--- src/rtl/cmp_nibble_scheduler_if.sv ---
// cmp_nibble_scheduler_if
//   Request/response bundle between the requesters and the shared
//   nibble-serial comparator scheduler.
//   master : requester side (drives req_valid/req_a/req_b, rsp_ready)
//   slave  : scheduler side (drives req_ready and the rsp_* result)
interface cmp_nibble_scheduler_if #(
  parameter int W    = 16,
  parameter int NREQ = 2
);
  localparam int IDW = (NREQ > 1) ? $clog2(NREQ) : 1;

  logic [NREQ-1:0]   req_valid;
  logic [NREQ-1:0]   req_ready;
  logic [NREQ*W-1:0] req_a;
  logic [NREQ*W-1:0] req_b;
  logic              rsp_valid;
  logic              rsp_ready;
  logic [IDW-1:0]    rsp_id;
  logic              rsp_gt;
  logic              rsp_lt;
  logic              rsp_eq;
  logic              rsp_err;

  modport master (
    output req_valid, req_a, req_b, rsp_ready,
    input  req_ready, rsp_valid, rsp_id, rsp_gt, rsp_lt, rsp_eq, rsp_err
  );

  modport slave (
    input  req_valid, req_a, req_b, rsp_ready,
    output req_ready, rsp_valid, rsp_id, rsp_gt, rsp_lt, rsp_eq, rsp_err
  );
endinterface

--- src/rtl/cmp_nibble_scheduler.sv ---
// cmp_nibble_scheduler
//   Shares one 4-bit magnitude comparator among NREQ requesters comparing
//   W-bit unsigned operands. One request is granted round-robin, its operands
//   are latched and fed to the comparator MSB nibble first; the walk stops at
//   the first unequal nibble. The comparator inputs and enable are only
//   active while a compare is in progress.
// Ports
//   clk, rst_n         : clock, asynchronous active-low reset
//   bus (slave)        : req_valid/req_ready/req_a/req_b, rsp_valid/rsp_ready,
//                        rsp_id, rsp_gt/lt/eq/err
//   cmp_en, cmp_a/b    : enable and nibble operands driven to the comparator
//   cmp_agt/alt/aeq    : comparator result for the current cmp_a/cmp_b
//
// state | meaning
// IDLE  | waiting for a request; grants round-robin, req_ready combinational
// CMP   | one nibble per cycle on the comparator, MSB first
// RESP  | result held on rsp_* until rsp_ready
module cmp_nibble_scheduler #(
  parameter int W    = 16,
  parameter int NREQ = 2
) (
  input  logic                  clk,
  input  logic                  rst_n,
  cmp_nibble_scheduler_if.slave bus,
  output logic                  cmp_en,
  output logic [3:0]            cmp_a,
  output logic [3:0]            cmp_b,
  input  logic                  cmp_agt,
  input  logic                  cmp_alt,
  input  logic                  cmp_aeq
);
  localparam int NNIB = W / 4;
  localparam int IDW  = (NREQ > 1) ? $clog2(NREQ) : 1;
  localparam int NBW  = (NNIB > 1) ? $clog2(NNIB) : 1;

  typedef enum logic [1:0] {IDLE, CMP, RESP} state_t;

  state_t          state;
  logic [W-1:0]    a_q, b_q;
  logic [NBW-1:0]  nib;
  logic [IDW-1:0]  last_grant;
  logic [IDW-1:0]  rsp_id_q;
  logic            rsp_valid_q, gt_q, lt_q, eq_q, err_q;

  logic            gnt_any;
  logic [IDW-1:0]  gnt_idx;
  logic [W-1:0]    sel_a, sel_b;
  logic            cmp_onehot;
  logic            cmp_done;

  function automatic logic [3:0] nibble(input logic [W-1:0] v, input int n);
    return v[n*4 +: 4];
  endfunction

  // Round-robin search starting just after the last grant.
  always_comb begin
    gnt_any = 1'b0;
    gnt_idx = '0;
    for (int off = 1; off <= NREQ; off++) begin
      if (!gnt_any && bus.req_valid[(int'(last_grant) + off) % NREQ]) begin
        gnt_any = 1'b1;
        gnt_idx = IDW'((int'(last_grant) + off) % NREQ);
      end
    end
  end

  assign sel_a = bus.req_a[int'(gnt_idx)*W +: W];
  assign sel_b = bus.req_b[int'(gnt_idx)*W +: W];

  // Gated by rst_n so requesters never see an accept while reset is held.
  assign bus.req_ready = (state == IDLE && rst_n && gnt_any) ?
                         (NREQ'(1) << gnt_idx) : '0;

  assign cmp_onehot = ({cmp_agt, cmp_alt, cmp_aeq} == 3'b100) ||
                      ({cmp_agt, cmp_alt, cmp_aeq} == 3'b010) ||
                      ({cmp_agt, cmp_alt, cmp_aeq} == 3'b001);
  assign cmp_done   = !cmp_onehot || cmp_agt || cmp_alt || (nib == '0);

  always_ff @(posedge clk or negedge rst_n) begin
    if (!rst_n) begin
      state       <= IDLE;
      a_q         <= '0;
      b_q         <= '0;
      nib         <= '0;
      last_grant  <= IDW'(NREQ - 1);
      rsp_id_q    <= '0;
      rsp_valid_q <= 1'b0;
      gt_q        <= 1'b0;
      lt_q        <= 1'b0;
      eq_q        <= 1'b0;
      err_q       <= 1'b0;
      cmp_en      <= 1'b0;
      cmp_a       <= 4'h0;
      cmp_b       <= 4'h0;
    end else begin
      case (state)
        IDLE: begin
          if (gnt_any) begin
            a_q        <= sel_a;
            b_q        <= sel_b;
            rsp_id_q   <= gnt_idx;
            last_grant <= gnt_idx;
            nib        <= NBW'(NNIB - 1);
            // Comparator inputs are registered so they are valid for the
            // whole first CMP cycle.
            cmp_en     <= 1'b1;
            cmp_a      <= nibble(sel_a, NNIB - 1);
            cmp_b      <= nibble(sel_b, NNIB - 1);
            state      <= CMP;
          end
        end
        CMP: begin
          if (cmp_done) begin
            // A non-one-hot sample reports only err; otherwise exactly one
            // of gt/lt/eq is set (eq only reachable on the last nibble).
            err_q       <= !cmp_onehot;
            gt_q        <= cmp_onehot && cmp_agt;
            lt_q        <= cmp_onehot && cmp_alt;
            eq_q        <= cmp_onehot && cmp_aeq;
            rsp_valid_q <= 1'b1;
            cmp_en      <= 1'b0;
            cmp_a       <= 4'h0;
            cmp_b       <= 4'h0;
            state       <= RESP;
          end else begin
            nib   <= nib - 1'b1;
            cmp_a <= nibble(a_q, int'(nib) - 1);
            cmp_b <= nibble(b_q, int'(nib) - 1);
          end
        end
        RESP: begin
          if (bus.rsp_ready) begin
            rsp_valid_q <= 1'b0;
            gt_q        <= 1'b0;
            lt_q        <= 1'b0;
            eq_q        <= 1'b0;
            err_q       <= 1'b0;
            state       <= IDLE;
          end
        end
        default: state <= IDLE;
      endcase
    end
  end

  assign bus.rsp_valid = rsp_valid_q;
  assign bus.rsp_id    = rsp_id_q;
  assign bus.rsp_gt    = gt_q;
  assign bus.rsp_lt    = lt_q;
  assign bus.rsp_eq    = eq_q;
  assign bus.rsp_err   = err_q;
endmodule

--- src/flat_wrapper.sv ---
// flat-port wrapper written by rule: the top's interface ports become plain ports
module cmp_nibble_scheduler_flat 
#(
  parameter int W    = 16,
  parameter int NREQ = 2
)
  (clk, rst_n, cmp_en, cmp_a, cmp_b, cmp_agt, cmp_alt, cmp_aeq, bus_req_valid, bus_req_a, bus_req_b, bus_rsp_ready, bus_req_ready, bus_rsp_valid, bus_rsp_id, bus_rsp_gt, bus_rsp_lt, bus_rsp_eq, bus_rsp_err);
  cmp_nibble_scheduler_if #(.W(W), .NREQ(NREQ)) bus_i ();
  input  logic clk;
  input  logic rst_n;
  output logic cmp_en;
  output logic [3:0] cmp_a;
  output logic [3:0] cmp_b;
  input  logic cmp_agt;
  input  logic cmp_alt;
  input  logic cmp_aeq;
  input wire logic [$bits(bus_i.req_valid)-1:0] bus_req_valid;
  input wire logic [$bits(bus_i.req_a)-1:0] bus_req_a;
  input wire logic [$bits(bus_i.req_b)-1:0] bus_req_b;
  input wire logic [$bits(bus_i.rsp_ready)-1:0] bus_rsp_ready;
  output wire logic [$bits(bus_i.req_ready)-1:0] bus_req_ready;
  output wire logic [$bits(bus_i.rsp_valid)-1:0] bus_rsp_valid;
  output wire logic [$bits(bus_i.rsp_id)-1:0] bus_rsp_id;
  output wire logic [$bits(bus_i.rsp_gt)-1:0] bus_rsp_gt;
  output wire logic [$bits(bus_i.rsp_lt)-1:0] bus_rsp_lt;
  output wire logic [$bits(bus_i.rsp_eq)-1:0] bus_rsp_eq;
  output wire logic [$bits(bus_i.rsp_err)-1:0] bus_rsp_err;
  assign bus_i.req_valid = bus_req_valid;
  assign bus_i.req_a = bus_req_a;
  assign bus_i.req_b = bus_req_b;
  assign bus_i.rsp_ready = bus_rsp_ready;
  assign bus_req_ready = bus_i.req_ready;
  assign bus_rsp_valid = bus_i.rsp_valid;
  assign bus_rsp_id = bus_i.rsp_id;
  assign bus_rsp_gt = bus_i.rsp_gt;
  assign bus_rsp_lt = bus_i.rsp_lt;
  assign bus_rsp_eq = bus_i.rsp_eq;
  assign bus_rsp_err = bus_i.rsp_err;
  cmp_nibble_scheduler #(.W(W), .NREQ(NREQ)) u_core (.clk(clk), .rst_n(rst_n), .bus(bus_i), .cmp_en(cmp_en), .cmp_a(cmp_a), .cmp_b(cmp_b), .cmp_agt(cmp_agt), .cmp_alt(cmp_alt), .cmp_aeq(cmp_aeq));
endmodule
--- config.mk ---
export PLATFORM = asap7
export DESIGN_NAME = cmp_nibble_scheduler_flat
export DESIGN_NICKNAME = d
export VERILOG_FILES = /design/src/rtl/cmp_nibble_scheduler_if.sv /design/src/rtl/cmp_nibble_scheduler.sv /design/src/flat_wrapper.sv
export SDC_FILE = /design/constraint.sdc
export NUM_CORES = 1
export LEC_CHECK = 0
export BUFFER_PORTS_ARGS = -buffer_cell BUFx2_ASAP7_75t_R
export CAP_MARGIN = 30
export CORE_MARGIN = 1
export CORE_UTILIZATION = 35
export CORNER = BC
export CTS_CLUSTER_DIAMETER = 5
export DETAILED_ROUTE_END_ITERATION = 10
export SYNTH_ARGS = -nofsm -noshare
export SYNTH_HDL_FRONTEND = slang
export SYNTH_SLANG_ARGS = --single-unit
--- constraint.sdc ---
# times in ps, capacitances in fF
create_clock -name clk -period 220 [get_ports clk]
set_input_delay 44 -clock clk [delete_from_list [all_inputs] [get_ports clk]]
set_output_delay 44 -clock clk [all_outputs]
set_load 0.5 [all_outputs]
* Word-level counts from Yosys, hierarchy flattened
Cells that the tools add are included.
Cells by class: $add $sub $neg 4, multiply operators 0, div/mod/pow operators 0, magnitude comparators 2, eq/ne operators 9, shift operators 5, multiplexer cells 38, bitwise gates (word level) 2, reductions and logical operators 23
Operators by type and width (number):
- indexed part select 16 x 32 -> 4 bit | 2
- indexed part select 32 x 6 -> 16 bit | 2
- two-way mux 1 bit | 18
- two-way mux 4 bit | 4
- case mux 4 bit (2 select lines) | 2
- two-way mux 2 bit | 6
- case mux 1 bit (2 select lines) | 6
- AND reduction 3 bit | 4
- logical AND 1 bit | 6
- less-than comparator 2 x 3 -> 1 bit (second input constant) | 2
- case mux 2 bit (3 select lines) | 1
- logical OR 1 bit | 5
- logical NOT 2 bit | 2
- != test 2 x 1 -> 1 bit (second input constant) | 2
- != test 2 bit (second input constant) | 2
- case mux 2 bit (2 select lines) | 1
- AND reduction 2 bit | 2
- nonzero test 2 bit | 2
- equality test 3 x 1 -> 1 bit (second input constant) | 1
- equality test 3 x 2 -> 1 bit (second input constant) | 1
- equality test 3 bit (second input constant) | 1
- subtractor 2 x 1 -> 3 bit (second input constant) | 1
- adder 1 bit (second input constant) | 2
- AND 1 bit (first input constant) | 2
- 5 further kinds | 6
Word-level totals: register bits after elaboration 52, bits in latches 0, bits in writable memories 0, ROM bits 0, bits of input ports 72, output and inout bits 17, logic and storage cells 97, memories 0

* Logic depth before layout (Yosys ltp)
Gate-level depths: netlist of run 1.
depth in word-level cells 12, depth in mapped cells 7, depth with buffers taken out 4

* Worst setup path after synthesis of run 1
Ideal clock, no wire load.
path kind reg2out, start point register u_core.state[0], end point output port bus_req_ready[0], data arrival time 127.6 ps, required time 176.0 ps, slack 48.4 ps, stages on the path, launching flop included 5, path buffers 1, cell sequence DFFASRHQNx1 AND2x2 OA21x2 BUFx2 AND3x1
Between the ends: longest elaborated chain between the ends 4
Ends and longest elaborated chain:
- from (decl) | line cmp_nibble_scheduler.sv:38 | state_t state;
- from (signal assigned) | line cmp_nibble_scheduler.sv:81 | state <= IDLE;
- from (signal assigned) | line cmp_nibble_scheduler.sv:109 | state <= CMP;
- from (signal assigned) | line cmp_nibble_scheduler.sv:124 | state <= RESP;
- logical NOT 2 bit | line cmp_nibble_scheduler.sv:71 | assign bus.req_ready = (state == IDLE && rst_n && gnt_any) ?
- logical AND 1 bit (2 in series) | line cmp_nibble_scheduler.sv:71
- two-way mux 2 bit | line cmp_nibble_scheduler.sv:71
- to (decl) | line flat_wrapper.sv:21 | output wire logic [$bits(bus_i.req_ready)-1:0] bus_req_ready;
No other way between the ends.

* Worst setup path after layout of run 1
Ends and elaborated chain as after synthesis.

==> results of run 1 <==
-- cells by family (layout without fill, tap and decap cells) --
family,Yosys count,count (layout),synth area share [%]
compound gates,130,130,35.05
simple gates,60,60,13.50
buf+inv,49,135,9.074
flops,44,44,41.86
other cells,1,44,0.1098
xor+xnor,1,1,0.4025
-- cells in the final DEF, fill, tap and decap left out, types with 8 or more instances in the layout --
cell type	count
BUFx3	11
AND2x2	11
TIEHIx1	44
NAND2x1	26
AO21x1	46
OR3x1	10
OA211x2	32
INVx1	23
BUFx2	89
OAI21x1	10
OA21x2	28
AO222x2	8
DFFASRHQNx1	44
-- critical path, cell delays in order (launching register included) --
cell and delay (ps):
DFFASRHQNx1 55, AND2x2 22, OA21x2 17, AND3x1 19, BUFx2 14
-- sequential cells by signal, summed over array words and instances, names as in the netlist, 2 cells and up --
signal and flops:
u_core.nib 2, u_core.a_q 12, u_core.state 2, u_core.cmp_a 4
u_core.cmp_b 4, u_core.b_q 12
-- metal layers --
layer | vias to the layer above | share of wire, % | GRT usage, %
M7 | - | 0 | 0
M3 | 181 | 45 | 12.74
M1 | 1233 | - | -
M6 | 0 | 0 | 0
M2 | 1750 | 43 | 16.70
M5 | 0 | 4.6 | 2.687
M4 | 44 | 7.5 | 1.840
-- how the worst max path moves through the flow --
stage	startpoint	end	slack [ps]
finish	u_core.state[0]	bus_req_ready[0]	6
global route	u_core.state[0]	bus_req_ready[0]	1
CTS	u_core.state[0]	bus_req_ready[0]	4
detailed placement	bus_req_valid[1]	u_core.cmp_b[0]	34
global placement	bus_req_valid[1]	u_core.cmp_b[0]	37
floorplan	u_core.state[0]	bus_req_ready[0]	48
-- cell type report --
cell class                      instances  area (um^2)  share of cell area [%]
Tie cell                               44        1.925                   3.845
Tap cell                               78        2.274                   4.544
Timing Repair Buffer                  102        7.742                   15.47
Sequential cell                        44        16.68                   33.32
Multi-Input combinational cell        191        19.51                   38.97
Clock inverter                          3       0.2770                  0.5535
Inverter                               25        1.137                   2.272
Clock buffer                            5       0.5103                   1.020
-- power groups by stage --
stage | clock network [mW] | registers [mW] | logic [mW]
6_report | 0.176 | 0.597 | 0.801
2_1_floorplan | 0 | 0.590 | 0.713
5_1_grt | 0.187 | 0.604 | 0.846
3_5_place_dp | 0 | 0.607 | 0.800
4_1_cts | 0.178 | 0.597 | 0.802
3_3_place_gp | 0 | 0.607 | 0.790
-- synth_stat cells, drive strengths merged --
cell type,instances
OAI21,10
NAND2,26
AO21,46
TIEHI,1
AOI22,1
INV,25
AND3,4
XNOR2,1
OA21,28
AOI211,1
OA211,32
AOI21,1
AND4,4
AO32,3
BUF,24
NOR2,4
AND2,11
OR3,11
DFFASRHQN,44
AO222,8
-- metrics by stage --
step	hold WS, ps	util, %	total power, mW	cell area [um^2]
floorplan	18.21	-	1.302	41.73
global placement	38.30	43.84	1.397	49.11
detailed placement	39.02	43.84	1.407	49.11
CTS	3.567	44.61	1.578	49.97
global route	2.989	44.68	1.638	50.05
finish	4.042	44.68	1.574	50.05
-- what timing repair did --
action | 4_1_cts | 5_1_grt
hold buffers | 1 | 0
setup buffers | 0 | 1
hold endpoints to repair | 2 | 0
resized for setup | 0 | 0
endpoints found under the setup margin | 0 | 1
==> reports/metrics.cfg, run 1 <==
[routing]
wl_m2_um=386
dr_wl_m3_um=409
route.m4.wl_um=68
route.antenna.remaining_nets=0
detail_route.iter0.violations=113
vias_per_cell=6.520
wl_per_cell_um=1.843
routed_wl_um=907
firstDrtPassIters=4
drc_errors=0
route.vias.total=3208

[timing]
final_slew_viol_count=0
rsz0062_at_grt=false
number_of_hold_violations_in_the_final_report=0
setup_total_negative_slack_ps=0
worst_pin_slew_ps=100.3
worst_slack_ps=5.706
finalSetupViolations=0
clock_skew_ps=3.181
slew_headroom_pct=68.67
max_clk_rate_mhz=4666
timing.final.crit_share_pct=97.41
post-route-min-period_ps=214.3

[die]
die_height_um=12.67
std_cell_rows=39
floorplan.die.width_um=12.67
floorplan.die_area_um2=160.5
core-area_um2=112.0
ioPinCount=89
initial_core_utilization_pct=35.57

[clocking]
clk_pin_slew_ps=22
clock_latency_of_the_later_clocked_register_in_the_worst_skew_pair_ps=44
clock_tree.buffer_depth=2
htreeDepth=2
cts-buffers-inserted=5
clock_net_sink_count=44
clk_root_buffer_cell=BUFx4
cts_tree=built

[global_route]
number_of_global_route_vias_before_repair=3071
grt_start_max_net_pins=43
grt_use_total_pct=6.884
grt-ovfl-total=0
grt_pass1_wl_mm=1.468

[placement]
io_buffer_count=88
post-dp-hpwl_um=695.9
place_worst_setup_slack_ps=33.87
post-place-cells=482
globalplace.congestion=0.5345

[synthesis]
library_cell_with_the_largest_summed_area_after_synthesis=DFFASRHQNx1
yosys.area.top_type_share_pct=41.86
synthesis.area_per_instance_um2=0.1398
synthDistinctLibCells=28
post_synth_instance_area_um2=39.85
yosysSeqAreaShare_pct=41.86
synth_area_leaders=DFFASRHQNx1, AO21x1, OA211x2
synthCells=285
ys_seq_elements=44
yosys_warnings=1

[setup_path]
slack_of_the_worst_reg_to_reg_path_ps=45
cp.arrival_ps=170
rr_endpoint=u_core.b_q[3]
timing.critical_path.to_type=primary output
timing_worst_setup_path_type=register to primary output
crit_required_ps=176
r2r_cells=5
worstPathMaxFanout=6
critPathLaunchType=register
r2r-start=u_core.state[1]

[cells_and_area]
number_of_nets_at_the_end_of_the_flow=485
num_antenna_cells=0
final_layout_size_suffix_gt1_share_pct=46.86
layout.filler_cells=595
final_cells=492
area_overhead_vs_synth_pct=25.61

[flow_run]
drv_cap=0

[power]
p_sw_mw=0.5792
sw_frac_of_total_pct=36.80
pwr-share-clk_pct=11.2
cell_pwr_density_mw_per_mm2=31440
ir_worst_vdd_v=0.007759
p_leak_nw=24.23
comb_power_share_pct=50.9
seq_power_share_pct=37.9
internal_power_mw=0.9946

[hold_path]
min-delay-path-class=input pin to async pin

[status]
outcome=completed

Power figures use the tool's default switching activity.
==> inputs of run 2 (changes only) <==
--- a/config.mk
+++ b/config.mk
@@ -12,6 +12,7 @@
 export CORNER = BC
 export CTS_CLUSTER_DIAMETER = 5
 export DETAILED_ROUTE_END_ITERATION = 10
+export GPL_TIMING_DRIVEN = 0
 export SYNTH_ARGS = -nofsm -noshare
 export SYNTH_HDL_FRONTEND = slang
 export SYNTH_SLANG_ARGS = --single-unit
==> reports/metrics.cfg, run 2 (same netlist as run 1, synthesis figures left out) <==
[setup_path]
rr_endpoint=u_core.b_q[1]
crit_top_cell=BUFx6f
timing.critical_path.to_type=primary output
cells_along_the_critical_path=BUFx6f, OAI21x1, BUFx6f, AND3x1, BUFx2
largest_delay_share_family_worst_path=buffers and inverters
slack_of_the_worst_reg_to_reg_path_ps=44  ; -2 ps
critical_path_depth=5  ; +1
master_of_the_slowest_instance_on_the_critical_path=DFFASRHQNx1
cp.arrival_ps=171  ; about the same
r2r-start=u_core.state[1]
timing.critical_path.slowest_cell_delay_ps=45  ; -11 ps
combined_buffer_and_inverter_count_along_the_critical_path=3  ; +2
critPathLaunchType=register
crit_required_ps=176  ; about the same
worstPathMaxFanout=6  ; unchanged
crit_path_start=u_core.last_grant
r2r_cells=7  ; +2
worst_setup_path_endpoint=bus_req_ready[0]
timing_worst_setup_path_type=register to primary output

[timing]
rsz0062_at_grt=false
timing.final.crit_share_pct=97.53  ; +0.12 points
finalSetupViolations=0  ; unchanged
slew_headroom_pct=58.95  ; -9.7 points
post-route-min-period_ps=214.6  ; +0.2678 ps
number_of_hold_violations_in_the_final_report=0  ; unchanged
max_clk_rate_mhz=4661  ; -0.12%
worst_pin_slew_ps=131.4  ; +31.10 ps
clock_skew_ps=3.134  ; -0.04705 ps
worst_slack_ps=5.438  ; -0.2678 ps
final_slew_viol_count=0  ; unchanged
setup_total_negative_slack_ps=0  ; unchanged

[die]
initial_core_utilization_pct=35.57  ; unchanged
core-area_um2=112.0  ; unchanged
std_cell_rows=39  ; unchanged
ioPinCount=89  ; unchanged
floorplan.die.width_um=12.67  ; unchanged
floorplan.die_area_um2=160.5  ; unchanged
die_height_um=12.67  ; unchanged

[clocking]
cts_tree=built
cts.hold.buffers_added=0  ; -1
htreeDepth=2  ; unchanged
clock_net_sink_count=44  ; unchanged
cts-buffers-inserted=5  ; unchanged
clk_pin_slew_ps=20  ; about the same
clock_latency_of_the_later_clocked_register_in_the_worst_skew_pair_ps=44  ; about the same
clk_root_buffer_cell=BUFx4
clock_tree.buffer_depth=2  ; unchanged

[placement]
post_dp_cell_area_um2=50.34  ; +2.5%
place_worst_setup_slack_ps=10.09  ; -23.77 ps
io_buffer_count=87  ; -1.1%
post-dp-hpwl_um=730.8  ; +5.0%
globalplace.congestion=0.5613  ; +5.0%

[routing]
route.antenna.remaining_nets=0  ; unchanged
detail_route.iter0.violations=54  ; -52%
vias_per_cell=6.433  ; -1.3%
wl_per_cell_um=1.870  ; +1.4%
drc_errors=0  ; unchanged
firstDrtPassIters=4  ; unchanged
route.vias.total=3255  ; +1.5%
routed_wl_um=946  ; +4.3%

[hold_path]
min-delay-path-class=input pin to async pin

[global_route]
grt-ovfl-total=0  ; unchanged
grt_start_max_net_pins=47  ; +9.3%
grt_pass1_wl_mm=1.475  ; +0.48%
number_of_global_route_vias_before_repair=3072  ; +0.033%
grt_use_total_pct=7.052  ; +0.17 points

[cells_and_area]
commonest_non_fill_non_tap_cell_in_the_layout=BUFx2
num_antenna_cells=0  ; unchanged
final_cell_mix=BUFx2, AO21x1, DFFASRHQNx1, TIEHIx1, OA211x2
final_layout_size_suffix_gt1_share_pct=48.60  ; +1.7 points
final_standard_cell_area_without_fillers_um2=52.05  ; +4.0%
reg.largest.list=u_core.a_q: 12 flops, u_core.b_q: 12 flops
area_overhead_vs_synth_pct=30.63
number_of_nets_at_the_end_of_the_flow=499  ; +2.9%

[status]
outcome=completed

[flow_run]
drv_cap=0  ; unchanged

[power]
ir_worst_vdd_v=0.01046  ; +35%
cell_pwr_density_mw_per_mm2=32550  ; +3.5%
p_leak_nw=26.24  ; +8.3%

## run 2: changes by cell type in the layout (fill, tap and decap cells not counted), sizes merged
| cell | change |
|---|---|
| INV | -1 |
| BUF | +15 |
## run 2: how the worst min path moves through the flow
| stage | startpoint | endpoint | slack [ps] | depth (start not counted) |
|---|---|---|---|---|
| after floorplan | rst_n | u_core.last_grant | 18 | 0 |
| after global placement | u_core.bus.rsp_valid | u_core.bus.rsp_valid | 38 | 1 |
| after detailed placement | u_core.bus.rsp_valid | u_core.bus.rsp_valid | 39 | 1 |
| after CTS | bus_rsp_ready | u_core.state[1] | 15 | 3 |
| after global routing | rst_n | u_core.bus.rsp_valid | 14 | 1 |
| final | rst_n | u_core.bus.rsp_gt | 6 | 1 |
## run 2: repair_timing
item | 4_1_cts | 5_1_grt
pin swaps | 1 | 0
setup endpoints to repair | 2 | 2
resized for setup | 5 | 4
setup buffers | 4 | 2
## run 2: final cells by class
class / count / area (um^2)
Tap cell: 78 / 2.274
Fill cell: 633 / 59.97
Clock inverter: 2 / 0.1604
Buffer: 23 / 2.726
Tie cell: 44 / 1.925
Inverter: 25 / 1.137
Timing Repair Buffer: 93 / 6.896
Clock buffer: 6 / 0.7436
Multi-Input combinational cell: 191 / 19.51
Sequential cell: 44 / 16.68
## run 2: report_power, final
| group | total (mW) | switching, mW | internal (mW) |
|---|---|---|---|
| Sequential | 0.586 | 0.0848 | 0.502 |
| Combinational | 0.912 | 0.408 | 0.504 |
| Clock | 0.196 | 0.105 | 0.0906 |
## run 2: through the flow
| stage | hold WS (ps) | std cells | utilization, % | power, mW |
|---|---|---|---|---|
| 6_report | 6.072 | 506 | 46.47 | 1.694 |
| 5_1_grt | 13.88 | 506 | 46.47 | 1.754 |
| 4_1_cts | 15.13 | 504 | 46.15 | 1.683 |
| 3_5_place_dp | 39.26 | 493 | 44.94 | 1.470 |
| 3_3_place_gp | 38.31 | 493 | 44.94 | 1.463 |
| 2_1_floorplan | 18.21 | 328 | - | 1.302 |
## run 2: metal layers
metal	share of wire [%]	track usage (%)	vias up	wire [um]
M6	0	0	0	0
M5	4.9	2.560	0	46
M7	0	0	-	0
M1	-	-	1261	-
M2	40	16.47	1754	378
M4	9.4	2.307	48	89
M3	46	13.39	192	432
==> inputs of run 3 (changes only) <==
--- a/config.mk
+++ b/config.mk
@@ -13,6 +13,7 @@
 export CTS_CLUSTER_DIAMETER = 5
 export DETAILED_ROUTE_END_ITERATION = 10
 export GPL_TIMING_DRIVEN = 0
+export SETUP_SLACK_MARGIN = 10.0
 export SYNTH_ARGS = -nofsm -noshare
 export SYNTH_HDL_FRONTEND = slang
 export SYNTH_SLANG_ARGS = --single-unit
==> reports/metrics.cfg, run 3 (same netlist as run 1, synthesis figures left out) <==
[flow_run]
drv_cap=0  ; unchanged

[cells_and_area]
final_layout_size_suffix_gt1_share_pct=49.19  ; +0.59 points
seqCellArea_um2=16.68  ; unchanged
reg.largest.list=u_core.a_q: 12 flops, u_core.b_q: 12 flops
area_overhead_vs_synth_pct=31.91
final_cells=511  ; +0.99%
commonest_non_fill_non_tap_cell_in_the_layout=BUFx2
layout.filler_cells=634  ; +0.16%
number_of_nets_at_the_end_of_the_flow=504  ; +1.0%
final_standard_cell_area_without_fillers_um2=52.56  ; +0.98%
multi_input_area_um2=19.51  ; unchanged
final_cell_mix=BUFx2, AO21x1, DFFASRHQNx1, TIEHIx1, OA211x2
num_antenna_cells=0  ; unchanged

[timing]
finalSetupViolations=0  ; unchanged
timing.final.crit_share_pct=98.02  ; +0.49 points
clock_skew_ps=2.566  ; -0.5677 ps
post-route-min-period_ps=215.6  ; +1.079 ps
slew_headroom_pct=58.34  ; -0.61 points
max_clk_rate_mhz=4637  ; -0.50%
worst_pin_slew_ps=133.3  ; +1.950 ps
setup_total_negative_slack_ps=0  ; unchanged
rsz0062_at_grt=true
holdWs_ps=5.573  ; -0.4990 ps
final_slew_viol_count=0  ; unchanged
number_of_hold_violations_in_the_final_report=0  ; unchanged
worst_slack_ps=4.360  ; -1.079 ps

[setup_path]
slack_of_the_worst_reg_to_reg_path_ps=35  ; -8 ps
r2r-start=u_core.state[1]
timing_worst_setup_path_type=register to primary output
rr_endpoint=u_core.b_q[1]
worstPathMaxFanout=2  ; -4
crit_required_ps=176  ; about the same
crit_path_start=u_core.state[1]
timing.critical_path.to_type=primary output
cp.arrival_ps=172  ; about the same
r2r_cells=8  ; +1
critPathLaunchType=register

[power]
p_leak_nw=26.70  ; +1.7%
sw_frac_of_total_pct=35.14  ; -0.15 points
comb_power_share_pct=54.8  ; +1.0 points
seq_power_share_pct=33.9  ; -0.7 points
p_sw_mw=0.6070  ; +1.5%
ir_worst_vdd_v=0.01024  ; -2.2%
internal_power_mw=1.120  ; +2.2%
cell_pwr_density_mw_per_mm2=32860  ; +0.97%
pwr-share-clk_pct=11.3  ; -0.3 points

[placement]
place_worst_setup_slack_ps=10.09  ; unchanged
post-place-cells=493  ; unchanged
globalplace.congestion=0.5613  ; unchanged
io_buffer_count=87  ; unchanged
post-dp-hpwl_um=730.8  ; unchanged
post_dp_cell_area_um2=50.34  ; unchanged

[clocking]
clock_latency_of_the_later_clocked_register_in_the_worst_skew_pair_ps=43  ; about the same
clock_net_sink_count=44  ; unchanged
clock_tree.buffer_depth=2  ; unchanged
cts_tree=built
clk_root_buffer_cell=BUFx4
cts.hold.buffers_added=0  ; unchanged
htreeDepth=2  ; unchanged
cts-buffers-inserted=5  ; unchanged
clk_pin_slew_ps=20  ; about the same

[die]
std_cell_rows=39  ; unchanged
die_height_um=12.67  ; unchanged
ioPinCount=89  ; unchanged
core-area_um2=112.0  ; unchanged
initial_core_utilization_pct=35.57  ; unchanged
floorplan.die_area_um2=160.5  ; unchanged
floorplan.die.width_um=12.67  ; unchanged

[global_route]
number_of_global_route_vias_before_repair=3096  ; +0.78%
grt-ovfl-total=0  ; unchanged
grt_start_max_net_pins=47  ; unchanged
grt_use_total_pct=7.203  ; +0.15 points
grt_pass1_wl_mm=1.500  ; +1.7%

[hold_path]
min-delay-path-class=input pin to async pin

[routing]
route.vias.total=3300  ; +1.4%
wl_per_cell_um=1.890  ; +1.1%
routed_wl_um=966  ; +2.1%
firstDrtPassIters=2  ; -2
drc_errors=0  ; unchanged
vias_per_cell=6.458  ; +0.39%
detail_route.iter0.violations=71  ; +31%
route.antenna.remaining_nets=0  ; unchanged

[status]
outcome=completed

[run 3: power by group through the flow]
stage | clock [mW] | combinational [mW] | sequential (mW)
floorplan | 0 | 0.713 | 0.590
global placement | 0 | 0.863 | 0.601
detailed placement | 0 | 0.869 | 0.601
CTS | 0.197 | 0.946 | 0.586
global route | 0.205 | 0.990 | 0.592
finish | 0.196 | 0.946 | 0.586
[run 3: per-stage QoR]
stage / util, % / power, mW
after floorplan: - / 1.302
after global placement: 44.94 / 1.463
after detailed placement: 44.94 / 1.470
after CTS: 46.83 / 1.729
after global routing: 46.92 / 1.787
final: 46.92 / 1.727
[run 3: area by class of cell]
type	instances	share of cell area, %
multi-input cells	191	37.12
clock inverters	2	0.3051
plain buffers	24	5.465
well taps	78	4.327
repair buffers	97	13.81
inverters	25	2.164
clock buffers	6	1.415
tie cells	44	3.662
flip-flops and latches	44	31.73
[run 3: critical path, cell delays in order (launching register included)]
cell and delay [ps]:
DFFASRHQNx1 45, AND2x2 19, OA21x2 19, BUFx6f 13, AND3x1 19, BUFx3 13
[run 3: how the worst max path moves through the flow]
stage,endpoint,slack (ps)
2_1_floorplan,bus_req_ready[0],48
3_3_place_gp,bus_req_ready[1],11
3_5_place_dp,bus_req_ready[0],10
4_1_cts,bus_req_ready[0],5
5_1_grt,bus_req_ready[0],1
6_report,bus_req_ready[0],4
[run 3: what timing repair did]
item	4_1_cts	5_1_grt
setup buffers	9	1
endpoints found under the hold margin	0	0
setup endpoints to repair	2	2
resized for setup	12	1
pin swaps	2	0
[run 3: metal layers]
layer | share of wire, % | global-route usage (%) | wire, um | vias to the layer above
M7 | 0 | 0 | 0 | -
M4 | 8.9 | 2.209 | 86 | 51
M2 | 40 | 16.97 | 390 | 1781
M3 | 46 | 13.71 | 442 | 195
M1 | - | - | - | 1271
M6 | 0.10 | 0 | 1 | 0
M5 | 4.8 | 2.560 | 46 | 2
